[config.mk]
export PLATFORM = asap7
export DESIGN_NAME = usb_reg_bridge
export DESIGN_NICKNAME = d
export VERILOG_FILES = /design/src/rtl/usb_reg_bridge.sv
export SDC_FILE = /design/constraint.sdc
export NUM_CORES = 1
export LEC_CHECK = 0
export BUFFER_PORTS_ARGS = -buffer_cell BUFx2_ASAP7_75t_R
export CAP_MARGIN = 20
export CORE_MARGIN = 1
export CORE_UTILIZATION = 48
export CORNER = TC
export CTS_CLUSTER_DIAMETER = 20
export DETAILED_ROUTE_END_ITERATION = 7
export PLACE_DENSITY_LB_ADDON = 0.12
export SLEW_MARGIN = 10
export SYNTH_ARGS = -nofsm -noshare
export SYNTH_HDL_FRONTEND = slang
export SYNTH_SLANG_ARGS = --single-unit
export TNS_END_PERCENT = 5
[constraint.sdc]
# times in ps, capacitances in fF
create_clock -name usb_clk -period 360 [get_ports usb_clk]
set_clock_uncertainty 15 [all_clocks]
set_input_delay 18 -clock usb_clk [delete_from_list [all_inputs] [get_ports usb_clk]]
set_output_delay 18 -clock usb_clk [all_outputs]
set_load 3 [all_outputs]
[src/rtl/usb_reg_bridge.sv]
// usb_reg_bridge
//   Bridges an asynchronous-style external parallel bus (chip enable plus
//   active-low read/write strobes) onto single-cycle register-block strobes.
//   All inputs are registered once (S1). The strobes are registered a second
//   time (S2) so that falling edges can be detected. A small FSM turns each
//   accepted edge into one reg_write or reg_read pulse. For reads, it then
//   drives the captured byte back onto the bus while the read strobe stays low.
//
// Ports
//   usb_clk        sole clock, rising edge
//   reset_i        asynchronous, active-high reset
//   usb_addr       external address; upper bits -> reg_address, low bits -> reg_bytecnt
//   usb_din        external write data
//   usb_cen_n      chip enable, active-low
//   usb_rdn        read strobe, active-low
//   usb_wrn        write strobe, active-low
//   usb_dout       registered read data to the external bus
//   usb_isout      external data-bus drive enable
//   reg_address    latched register address
//   reg_bytecnt    latched byte count
//   write_data     latched write byte
//   read_data      register-block read data, valid the cycle after reg_read
//   reg_read       one-cycle read strobe
//   reg_write      one-cycle write strobe
//   reg_addrvalid  registered chip-enable qualifier
//   O_collision    sticky flag: read and write strobes seen low together
//
// state   | meaning
// --------+-----------------------------------------------------------
// IDLE    | waiting for a read or write strobe falling edge
// WRITE   | write accepted, waiting for the write strobe to release
// RD_REQ  | reg_read asserted to the register block
// RD_CAP  | read_data valid, captured into usb_dout at the end of the cycle
// RD_HOLD | driving usb_dout on the bus until the read strobe releases

module usb_reg_bridge #(
    parameter int pADDR_WIDTH   = 21,
    parameter int pBYTECNT_SIZE = 7
) (
    input  logic                                   usb_clk,
    input  logic                                   reset_i,
    input  logic [pADDR_WIDTH-1:0]                 usb_addr,
    input  logic [7:0]                             usb_din,
    input  logic                                   usb_cen_n,
    input  logic                                   usb_rdn,
    input  logic                                   usb_wrn,
    output logic [7:0]                             usb_dout,
    output logic                                   usb_isout,
    output logic [pADDR_WIDTH-pBYTECNT_SIZE-1:0]   reg_address,
    output logic [pBYTECNT_SIZE-1:0]               reg_bytecnt,
    output logic [7:0]                             write_data,
    input  logic [7:0]                             read_data,
    output logic                                   reg_read,
    output logic                                   reg_write,
    output logic                                   reg_addrvalid,
    output logic                                   O_collision
);

    typedef enum logic [2:0] {
        IDLE    = 3'd0,
        WRITE   = 3'd1,
        RD_REQ  = 3'd2,
        RD_CAP  = 3'd3,
        RD_HOLD = 3'd4
    } state_t;

    state_t state, state_next;

    logic [pADDR_WIDTH-1:0] addr_s1;
    logic [7:0]             din_s1;
    logic                   cen_n_s1;
    logic                   rdn_s1;
    logic                   wrn_s1;
    logic                   rdn_s2;
    logic                   wrn_s2;

    // The strobe pipeline resets to "inactive". If a strobe is already low
    // when reset releases, that would look like a falling edge. An edge is
    // therefore only honoured once the strobe has actually been sampled high
    // after reset. The first S1 sample after release still holds reset values,
    // so sample_ok keeps it from arming anything.
    logic sample_ok;
    logic wr_armed;
    logic rd_armed;

    logic wr_edge;
    logic rd_edge;
    logic wr_start;
    logic rd_start;
    logic collide;
    logic isout_next;
    logic load_dout;

    always_ff @(posedge usb_clk or posedge reset_i) begin
        if (reset_i) begin
            addr_s1  <= '0;
            din_s1   <= '0;
            cen_n_s1 <= 1'b1;
            rdn_s1   <= 1'b1;
            wrn_s1   <= 1'b1;
            rdn_s2   <= 1'b1;
            wrn_s2   <= 1'b1;
        end else begin
            addr_s1  <= usb_addr;
            din_s1   <= usb_din;
            cen_n_s1 <= usb_cen_n;
            rdn_s1   <= usb_rdn;
            wrn_s1   <= usb_wrn;
            rdn_s2   <= rdn_s1;
            wrn_s2   <= wrn_s1;
        end
    end

    always_ff @(posedge usb_clk or posedge reset_i) begin
        if (reset_i) begin
            sample_ok <= 1'b0;
            wr_armed  <= 1'b0;
            rd_armed  <= 1'b0;
        end else begin
            sample_ok <= 1'b1;
            if (sample_ok && wrn_s1) wr_armed <= 1'b1;
            if (sample_ok && rdn_s1) rd_armed <= 1'b1;
        end
    end

    assign wr_edge = wr_armed && !wrn_s1 && wrn_s2;
    assign rd_edge = rd_armed && !rdn_s1 && rdn_s2;

    // State register
    always_ff @(posedge usb_clk or posedge reset_i) begin
        if (reset_i) state <= IDLE;
        else         state <= state_next;
    end

    // Next-state logic
    always_comb begin
        state_next = state;
        if (state != IDLE && cen_n_s1) begin
            state_next = IDLE;
        end else begin
            case (state)
                IDLE: begin
                    if (!cen_n_s1 && !(!rdn_s1 && !wrn_s1)) begin
                        if (wr_edge && rdn_s1)      state_next = WRITE;
                        else if (rd_edge && wrn_s1) state_next = RD_REQ;
                    end
                end
                WRITE:   if (wrn_s1) state_next = IDLE;
                RD_REQ:  state_next = RD_CAP;
                RD_CAP:  state_next = rdn_s1 ? IDLE : RD_HOLD;
                RD_HOLD: if (rdn_s1) state_next = IDLE;
                default: state_next = IDLE;
            endcase
        end
    end

    // Output decode; the results are registered below.
    always_comb begin
        wr_start   = (state == IDLE) && (state_next == WRITE);
        rd_start   = (state == IDLE) && (state_next == RD_REQ);
        collide    = (state == IDLE) && !cen_n_s1 && !rdn_s1 && !wrn_s1;
        isout_next = (state_next == RD_HOLD);
        load_dout  = (state == RD_CAP);
    end

    always_ff @(posedge usb_clk or posedge reset_i) begin
        if (reset_i) begin
            usb_dout      <= '0;
            usb_isout     <= 1'b0;
            reg_address   <= '0;
            reg_bytecnt   <= '0;
            write_data    <= '0;
            reg_read      <= 1'b0;
            reg_write     <= 1'b0;
            reg_addrvalid <= 1'b0;
            O_collision   <= 1'b0;
        end else begin
            reg_addrvalid <= ~cen_n_s1;
            reg_write     <= wr_start;
            reg_read      <= rd_start;
            usb_isout     <= isout_next;
            if (wr_start || rd_start) begin
                reg_address <= addr_s1[pADDR_WIDTH-1:pBYTECNT_SIZE];
                reg_bytecnt <= addr_s1[pBYTECNT_SIZE-1:0];
            end
            if (wr_start)  write_data  <= din_s1;
            if (load_dout) usb_dout    <= read_data;
            if (collide)   O_collision <= 1'b1;
        end
    end

endmodule

==> impl_metrics.py, run 1 <==
metrics = {
    "die": {
        "rows": 35,
        "core_area_sq_um": 90.3,
        "die-area_sq_um": 135,
        "start_util_pct": 49.0,
        "die_w_microns": 11.6,
        "die_h_microns": 11.6,
        "ios": 84,
    },
    "sta": {
        "hold_violations": 0,
        "min_period_ps": 292,
        "fin_crit_sh_pct": 81.1,
        "setup_viol": 0,
        "slew_violations": 0,
        "relSlewSlack_pct": 62.6,
        "max_clock_freq_mhz": 3430,
        "tightest_slew_ps": 120,
        "worst_slack_ps": 68.1,
        "grt_setup_unrepaired": "no",
        "tns_ps": 0,
    },
    "clocking": {
        "cts_sinks": 81,
        "clk_pin_slew_ps": 35,
        "cts-root-buf": "BUFx2",
        "cts_buffer_depth": 2,
        "numCtsBuffers": 9,
        "cts_htree_levels": 3,
        "clk_latency_ps": 65,
        "cts_resized": 0,
        "cts_tree": "done",
    },
    "critical_path": {
        "cp_top_family": "flip-flops",
        "crit_path_top_delay_cell": "DFFASRHQNx1",
        "path_class": "reg -> reg",
        "crit_path_start_kind": "flip-flop",
        "r2r_slack_ps": 68,
        "crit_required_ps": 388,
        "arrival_ps": 320,
        "endpoint_kind": "flip-flop",
        "critPathMaxStageDelay_ps": 86,
        "r2r_end": "write_data[1]",
        "cp_cell_sequence": "INVx3 -> AND5x2 -> BUFx3 -> NAND2x2 -> AOI21x1",
        "reg2reg_depth": 5,
        "worstReg2RegStart": "rdn_s1",
        "cp_max_fo": 31,
        "crit_buf_inv": 2,
    },
    "route": {
        "dr.pass1.iters": 4,
        "drc": 0,
        "drt_iter0_drc": 92,
        "vias_per_cell": 5.39,
        "ant_nets": 0,
        "routed_wl_microns": 1020,
        "wire_per_inst_microns": 1.52,
        "num_vias": 3607,
    },
    "global_routing": {
        "grt_use_m4_pct": 2.75,
        "grt.m2_usage_pct": 16.9,
        "grt.total_usage_pct": 8.31,
        "grt_use_m3_pct": 17.1,
        "grt_max_degree": 54,
        "grt_pass1_vias": 3224,
        "grt_busiest_layer": "M3",
        "overflow": 0,
        "grt_pass1_wl_microns": 1440,
    },
    "cells_and_area": {
        "drive_above_1_share_pct": 56.6,
        "antenna_cells": 0,
        "seqCellArea_sq_um": 30.7,
        "postLayoutCoreUtil_pct": 78.2,
        "nNetsFinal": 638,
        "fillerInstances": 416,
        "multi_input_area_sq_um": 10.2,
        "area_growth_pct": 59.7,
    },
    "yosys": {
        "syn-mean-instance-area_sq_um": 0.187,
        "seq_area_frac_synth_pct": 69.4,
        "synthAdderAreaFrac_pct": 0,
        "ys_ff_latch": 81,
        "synthSimpleGateAreaFrac_pct": 6.20,
        "synth-compound-area-share_pct": 16.9,
        "synth_xor_area_share_pct": 0,
        "synth_cell_types": 22,
        "synth_comb_area_leader": "compound AO/OA/AOI/OAI gates",
        "syn-cell-area_sq_um": 44.2,
        "yosysWarnings": 1,
        "synth_cells": 237,
    },
    "placed_design": {
        "portBuffers": 83,
        "gp_congestion": 0.509,
        "place_ws_ps": 74.2,
        "place_hpwl_microns": 529,
    },
    "power_and_ir_drop": {
        "power.density_mw_per_mm2": 9460,
        "vdd_drop_max_mv": 3.18,
        "p_leak_nw": 48.9,
    },
    "status": {
        "outcome": "finished clean",
    },
    "flow_run": {
        "cap_violations": 0,
    },
    "min_path": {
        "hp-class": "in -> async",
    },
}
==> metrics by stage <==
| step | hold WS, ps | area, sq um | std cells | power (mW) |
|---|---|---|---|---|
| after global routing | 6.86 | 70.6 | 669 | 0.689 |
| after detailed placement | 8.47 | 55.5 | 466 | 0.497 |
| after CTS | -36.3 | 64.2 | 581 | 0.650 |
| final | 11.2 | 70.6 | 669 | 0.668 |
| after floorplan | -7.38 | 47.8 | 318 | 0.435 |
| after global placement | 8.38 | 55.5 | 466 | 0.496 |
==> worst max path at each step <==
stage                       start            end  slack, ps  cells after the start
after detailed placement   rdn_s1  write_data[2]         74                      5
after global placement     rdn_s1  write_data[2]         78                      5
after floorplan           reset_i       cen_n_s1         11                      1
after global routing       rdn_s1  write_data[1]         60                      5
final                      rdn_s1  write_data[1]         68                      5
after CTS                  rdn_s1  write_data[7]         73                      5
==> layout by cell type (no fill, tap or decap), types with 4 or more instances in the layout <==
cell type / Yosys / layout
AND3x1: 13 / 13
AOI21x1: 29 / 29
BUFx2: 5 / 281
DFFASRHQNx1: 81 / 81
INVx1: 47 / 46
INVx3: 2 / 4
OA211x2: 22 / 22
OA21x2: 8 / 8
OR2x2: 8 / 8
TIEHIx1: 1 / 82
==> cell type report <==
class / count / share of cell area (%)
Inverter: 51 / 3.30
Timing Repair Buffer: 277 / 28.9
Clock buffer: 12 / 1.71
Sequential cell: 81 / 43.5
Multi-Input combinational cell: 94 / 14.5
Clock inverter: 2 / 0.206
Tap cell: 70 / 2.89
Tie cell: 82 / 5.08
==> registers in the layout, summed over array words and instances, names as in the netlist, 3 cells and up <==
register	count
state	3
reg_address	14
write_data	8
reg_bytecnt	7
usb_dout	8
addr_s1	21
din_s1	8
==> cells in the mapped netlist <==
library cell | count | area share (%)
DFFASRHQNx1 | 81 | 69
INVx1 | 47 | 4.6
AOI21x1 | 29 | 7.6
OA211x2 | 22 | 5.8
AND3x1 | 13 | 2.6
OA21x2 | 8 | 1.8
OR2x2 | 8 | 1.6
BUFx2 | 5 | 0.82
AO21x1 | 3 | 0.59
BUFx3 | 3 | 0.59
OAI21x1 | 3 | 0.79
AND2x2 | 2 | 0.40
BUFx6f | 2 | 0.66
INVx2 | 2 | 0.26
INVx3 | 2 | 0.33
AND4x2 | 1 | 0.26
AND5x2 | 1 | 0.66
AO32x1 | 1 | 0.26
NAND2x2 | 1 | 0.33
NOR2x1 | 1 | 0.20
OR3x1 | 1 | 0.20
TIEHIx1 | 1 | 0.099
==> metal layers <==
metal	wire length [microns]	up-vias
M1	-	1395
M2	307	1924
M3	556	231
M4	102	57
M5	53	0
M6	0	0
M7	0	-
==> logic make-up (layout without fill, tap and decap cells) <==
kind of cell,Yosys count,in the layout
DFF,81,81
AOI/OAI and AO/OA,66,66
buffers and inverters,61,342
and+or+nand+nor,28,28
other,1,82
==> timing repair <==
| item | CTS | global route |
|---|---|---|
| setup buffers | 0 | 0 |
| hold buffers | 101 | 88 |
| endpoints found under the hold margin | 68 | 34 |
==> worst min-delay path, cell delays in order <==
cell and delay (ps):
BUFx2 15, BUFx2 17, BUFx2 17, BUFx2 17, BUFx2 18, INVx2 18
==> where the power goes <==
part | leakage [nW] | switching [mW] | internal [mW]
Clock | 1.55 | 0.0845 | 0.0575
Combinational | 32.8 | 0.110 | 0.0992
Sequential | 14.6 | 0.0308 | 0.287
Total | 48.9 | 0.225 | 0.443
(Power assumes the default switching activity.)
==> run 2: changes to the inputs <==
Clock period 360 ps to 248 ps, I/O delays scaled along.
==> run 2 against run 1 <==
Maximum frequency increased by 19%. Global-route usage decreased by 0.20 points. Count of clock-buffer cells in the layout decreased by 3. Power increased by 44%. Die area unchanged. Sequential share of layout area decreased by 0.93 points. Utilization increased by 1.7 points. Highest routed layer unchanged. Non-clock buffer count increased by 13. Combinational power increased by 47%. Routed wire length decreased by 3.0%. Critical endpoint is now write_data[7]. Register-to-register slack got worse by 65 ps.
==> impl_metrics.py, run 2 (synthesis gave the netlist of run 1 again) <==
metrics = {
    "cells_and_area": {
        "final_area_sq_um": 72.2,
        "top_regs": "addr_s1 (21), reg_address (14)",
        "nNetsFinal": 651,
        "fillerInstances": 391,
        "final_common_cell": "BUFx2",
        "final_cell_mix": "BUFx2 (280), TIEHIx1 (82), DFFASRHQNx1 (81)",
        "antenna_cells": 0,
        "area_growth_pct": 63.2,
        "drive_above_1_share_pct": 57.7,
        "largest_reg_flops": 21,
        "regMostFlops": "addr_s1",
    },
    "min_path": {
        "hp-class": "in -> reg",
    },
    "placed_design": {
        "portBuffers": 83,
        "gp_congestion": 0.513,
        "place_hpwl_microns": 561,
        "place_ws_ps": 2.72,
        "placed_area_sq_um": 56.7,
    },
    "critical_path": {
        "worstReg2RegStart": "rdn_s1",
        "r2r_slack_ps": 3,
        "crit_path_start_kind": "flip-flop",
        "reg2reg_depth": 5,
        "r2r_end": "write_data[7]",
        "path_class": "reg -> reg",
        "endpoint_kind": "flip-flop",
        "crit_path_end": "write_data[7]",
        "crit_required_ps": 280,
        "arrival_ps": 276,
        "startpoint": "rdn_s1",
        "cp_max_fo": 24,
    },
    "clocking": {
        "numCtsBuffers": 9,
        "cts_sinks": 81,
        "clk_pin_slew_ps": 47,
        "clk_latency_ps": 68,
        "cts_htree_levels": 3,
        "cts_buffer_depth": 2,
        "cts-root-buf": "BUFx2",
        "cts_tree": "done",
    },
    "route": {
        "top_layer_used": "M5",
        "route.m3.wl_microns": 540,
        "ant_nets": 0,
        "wire_per_inst_microns": 1.44,
        "vias_per_cell": 5.37,
        "wl_m4_microns": 86,
        "wl_m2_microns": 308,
        "routed_wl_microns": 988,
        "dr.pass1.iters": 4,
        "drc": 0,
        "num_vias": 3671,
        "drt_iter0_drc": 142,
    },
    "die": {
        "core_area_sq_um": 90.3,
        "rows": 35,
        "die_w_microns": 11.6,
        "die-area_sq_um": 135,
        "die_h_microns": 11.6,
        "ios": 84,
        "start_util_pct": 49.0,
    },
    "flow_run": {
        "cap_violations": 0,
    },
    "global_routing": {
        "overflow": 0,
        "grt_max_degree": 49,
        "grt_pass1_vias": 3252,
        "grt_pass1_wl_microns": 1420,
        "grt.total_usage_pct": 8.11,
    },
    "sta": {
        "tightest_slew_ps": 88.5,
        "max_clock_freq_mhz": 4090,
        "hold_violations": 0,
        "setup_viol": 0,
        "fin_crit_sh_pct": 98.6,
        "slew_violations": 0,
        "worst_slack_ps": 3.37,
        "relSlewSlack_pct": 72.3,
        "min_period_ps": 245,
    },
    "power_and_ir_drop": {
        "vdd_drop_max_mv": 4.71,
        "p_leak_nw": 52.0,
        "p_total_mw": 0.965,
        "power.density_mw_per_mm2": 13400,
    },
    "status": {
        "outcome": "finished clean",
    },
}
run 2: through the flow:
| step | hold WS (ps) | setup TNS (ps) | cells | util (%) |
|---|---|---|---|---|
| finish | 5.16 | 0 | 684 | 79.9 |
| detailed placement | 2.88 | 0 | 478 | 62.7 |
| CTS | -46.9 | 0 | 595 | 72.6 |
| floorplan | -13.0 | 0 | 318 | - |
| global placement | 2.77 | 0 | 478 | 62.7 |
| global route | 2.35 | -2.43 | 684 | 79.9 |
run 2: layout make-up:
class | instances | area [sq um] | area share [%]
Timing Repair Buffer | 290 | 21.8 | 30.2
Clock buffer | 9 | 0.656 | 0.909
Inverter | 51 | 2.33 | 3.23
Clock inverter | 7 | 0.860 | 1.19
Tap cell | 70 | 2.04 | 2.83
Multi-Input combinational cell | 94 | 10.2 | 14.2
Sequential cell | 81 | 30.7 | 42.5
Tie cell | 82 | 3.59 | 4.97
run 2: power breakdown:
part           total, mW  switching (mW)  internal (mW)
clock network      0.199           0.147         0.0522
registers          0.459          0.0434          0.415
logic              0.307           0.160          0.147
run 2: routing by layer:
metal | vias to the layer above | global-route usage (%)
M3 | 213 | 17.8
M4 | 58 | 3.34
M1 | 1423 | -
M2 | 1977 | 15.3
M6 | 0 | 0
M7 | - | 0
M5 | 0 | 3.31
run 2: what timing repair did:
| action | 4_1_cts | 5_1_grt |
|---|---|---|
| endpoints found under the setup margin | 1 | 9 |
| setup buffers | 0 | 2 |
| hold buffers | 101 | 87 |
| gates resized for setup | 0 | 1 |
| pin swaps | 1 | 0 |
| hold endpoints to repair | 121 | 29 |
run 2: critical path, cell delays in order, from the launching register on:
cell and delay (ps):
DFFASRHQNx1 80, INVx3 14, AND5x2 47, BUFx12f 26, NAND2x2 22, AOI21x1 17
run 2: how the worst min path moves through the flow:
stage,from,to,slack [ps],cells past startpoint
final,usb_din[5],din_s1[5],5,6
after global routing,usb_din[1],din_s1[1],2,6
after CTS,usb_din[7],din_s1[7],-47,3
after detailed placement,usb_wrn,wrn_s1,3,1
after global placement,usb_din[5],din_s1[5],3,1
after floorplan,usb_addr[0],addr_s1[0],-13,0
==> run 3: changes to the inputs <==
Settings changed: SETUP_SLACK_MARGIN set to 50.0.
==> run 3 against run 2 <==
Critical path depth did not move. Utilization grew 0.42 points. Non-clock buffer count grew 2. Clock power is essentially flat. Final cell count is 0.44% higher. Highest routed layer unchanged. Via count up 0.74%. Count of clock-buffer cells in the layout stayed put. Power increased by 0.44%. Design area rose by 0.53%. Worst setup slack better by 9.5 ps.
==> impl_metrics.py, run 3 (synthesis gave the netlist of run 1 again) <==
metrics = {
    "critical_path": {
        "r2r_slack_ps": 13,
        "critPathMaxStageDelay_ps": 82,
        "endpoint_kind": "flip-flop",
        "cp_max_fo": 12,
        "crit_buf_inv": 2,
        "r2r_end": "reg_address[2]",
        "path_class": "reg -> reg",
        "crit_path_start_kind": "flip-flop",
        "worstReg2RegStart": "wrn_s1",
        "cp_cell_sequence": "INVx3 -> AND4x2 -> OAI21x1 -> BUFx6f -> AOI21x1",
        "cp_top_family": "flip-flops",
        "crit_required_ps": 281,
        "arrival_ps": 268,
        "crit_path_top_delay_cell": "DFFASRHQNx1",
        "reg2reg_depth": 5,
    },
    "sta": {
        "relSlewSlack_pct": 75.9,
        "min_period_ps": 235,
        "tightest_slew_ps": 77.0,
        "slew_violations": 0,
        "setup_viol": 0,
        "fin_crit_sh_pct": 94.8,
        "grt_setup_unrepaired": "yes",
        "holdWs_ps": 5.14,
        "tns_ps": 0,
        "max_clock_freq_mhz": 4250,
        "hold_violations": 0,
    },
    "die": {
        "rows": 35,
        "start_util_pct": 49.0,
        "core_area_sq_um": 90.3,
        "die-area_sq_um": 135,
        "die_h_microns": 11.6,
        "die_w_microns": 11.6,
        "ios": 84,
    },
    "cells_and_area": {
        "area_growth_pct": 64.1,
        "antenna_cells": 0,
        "regMostFlops": "addr_s1",
        "largest_reg_flops": 21,
        "postLayoutCoreUtil_pct": 80.3,
        "top_regs": "addr_s1 (21), reg_address (14)",
        "final_common_cell": "BUFx2",
        "drive_above_1_share_pct": 57.9,
        "nNetsFinal": 654,
        "final_cell_mix": "BUFx2 (280), TIEHIx1 (82), DFFASRHQNx1 (81)",
        "final_area_sq_um": 72.6,
    },
    "global_routing": {
        "grt.total_usage_pct": 8.17,
        "grt_max_degree": 49,
        "overflow": 0,
        "grt_pass1_wl_microns": 1440,
        "grt_pass1_vias": 3283,
    },
    "clocking": {
        "clk_pin_slew_ps": 47,
        "cts_buffer_depth": 2,
        "clk_latency_ps": 67,
        "cts_htree_levels": 3,
        "cts_sinks": 81,
        "numCtsBuffers": 9,
        "cts-root-buf": "BUFx2",
        "cts_tree": "done",
    },
    "power_and_ir_drop": {
        "vdd_drop_max_mv": 4.98,
        "power.density_mw_per_mm2": 13400,
        "p_leak_nw": 52.2,
    },
    "route": {
        "wl_m2_microns": 309,
        "drt_iter0_drc": 129,
        "drc": 0,
        "route.m3.wl_microns": 566,
        "vias_per_cell": 5.38,
        "wl_m4_microns": 89,
        "wire_per_inst_microns": 1.48,
        "ant_nets": 0,
        "dr.pass1.iters": 4,
        "num_vias": 3698,
        "routed_wl_microns": 1020,
    },
    "min_path": {
        "holdPathEnd": "din_s1[3]",
        "hold_start": "usb_din[3]",
        "hp-class": "in -> reg",
        "hold_depth": 6,
    },
    "flow_run": {
        "cap_violations": 0,
    },
    "placed_design": {
        "placed_area_sq_um": 56.7,
        "portBuffers": 83,
        "gp_congestion": 0.513,
        "place_hpwl_microns": 561,
    },
    "status": {
        "outcome": "finished clean",
    },
}
## run 3: how the worst max path moves through the flow
stage / startpoint / to / slack, ps / cells past startpoint
floorplan: rdn_s1 / reg_address[0] / 11 / 5
global placement: rdn_s1 / write_data[7] / 9 / 5
detailed placement: rdn_s1 / write_data[7] / 3 / 5
CTS: wrn_s1 / reg_address[0] / 13 / 5
global route: wrn_s1 / reg_address[2] / 6 / 5
finish: wrn_s1 / reg_address[2] / 13 / 5
## run 3: through the flow
stage / worst slack [ps] / power [mW] / std cells
floorplan: 10.6 / 0.630 / 318
CTS: 13.2 / 0.944 / 599
finish: 12.9 / 0.969 / 687
detailed placement: 2.72 / 0.728 / 478
global route: 5.97 / 1.00 / 687
global placement: 8.59 / 0.725 / 478
## run 3: layout make-up
class                           instances  area [sq um]
Multi-Input combinational cell         95          10.4
Fill cell                             390          17.8
Clock buffer                            9         0.656
Timing Repair Buffer                  292          22.0
Tap cell                               70          2.04
Sequential cell                        81          30.7
Tie cell                               82          3.59
Clock inverter                          7         0.860
Inverter                               51          2.33
## run 3: power breakdown
| part | internal (mW) | switching, mW | leakage (nW) |
|---|---|---|---|
| registers | 0.415 | 0.0435 | 14.6 |
| logic | 0.149 | 0.161 | 36.2 |
| clock network | 0.0522 | 0.147 | 1.40 |
## run 3: what timing repair did
item                       in CTS  in global routing
setup buffers                   2                  2
pin swaps                       3                  0
hold endpoints to repair      121                 34
resized for setup               3                  1
cloned                          1                  0
setup endpoints to repair      81                 85
hold buffers                  102                 86
## run 3: routing by layer
metal	global-route usage, %	vias up	share of wire, %
M7	0	-	0
M6	0	0	0
M5	3.00	0	4.8
M4	3.40	61	8.8
M3	17.8	232	56
M2	15.8	1975	30
M1	-	1430	-
## run 3: tightest hold or removal path, cell delays in order
cell and delay, ps:
BUFx2 15, BUFx2 17, BUFx2 17, BUFx2 17, BUFx2 17, BUFx2 17
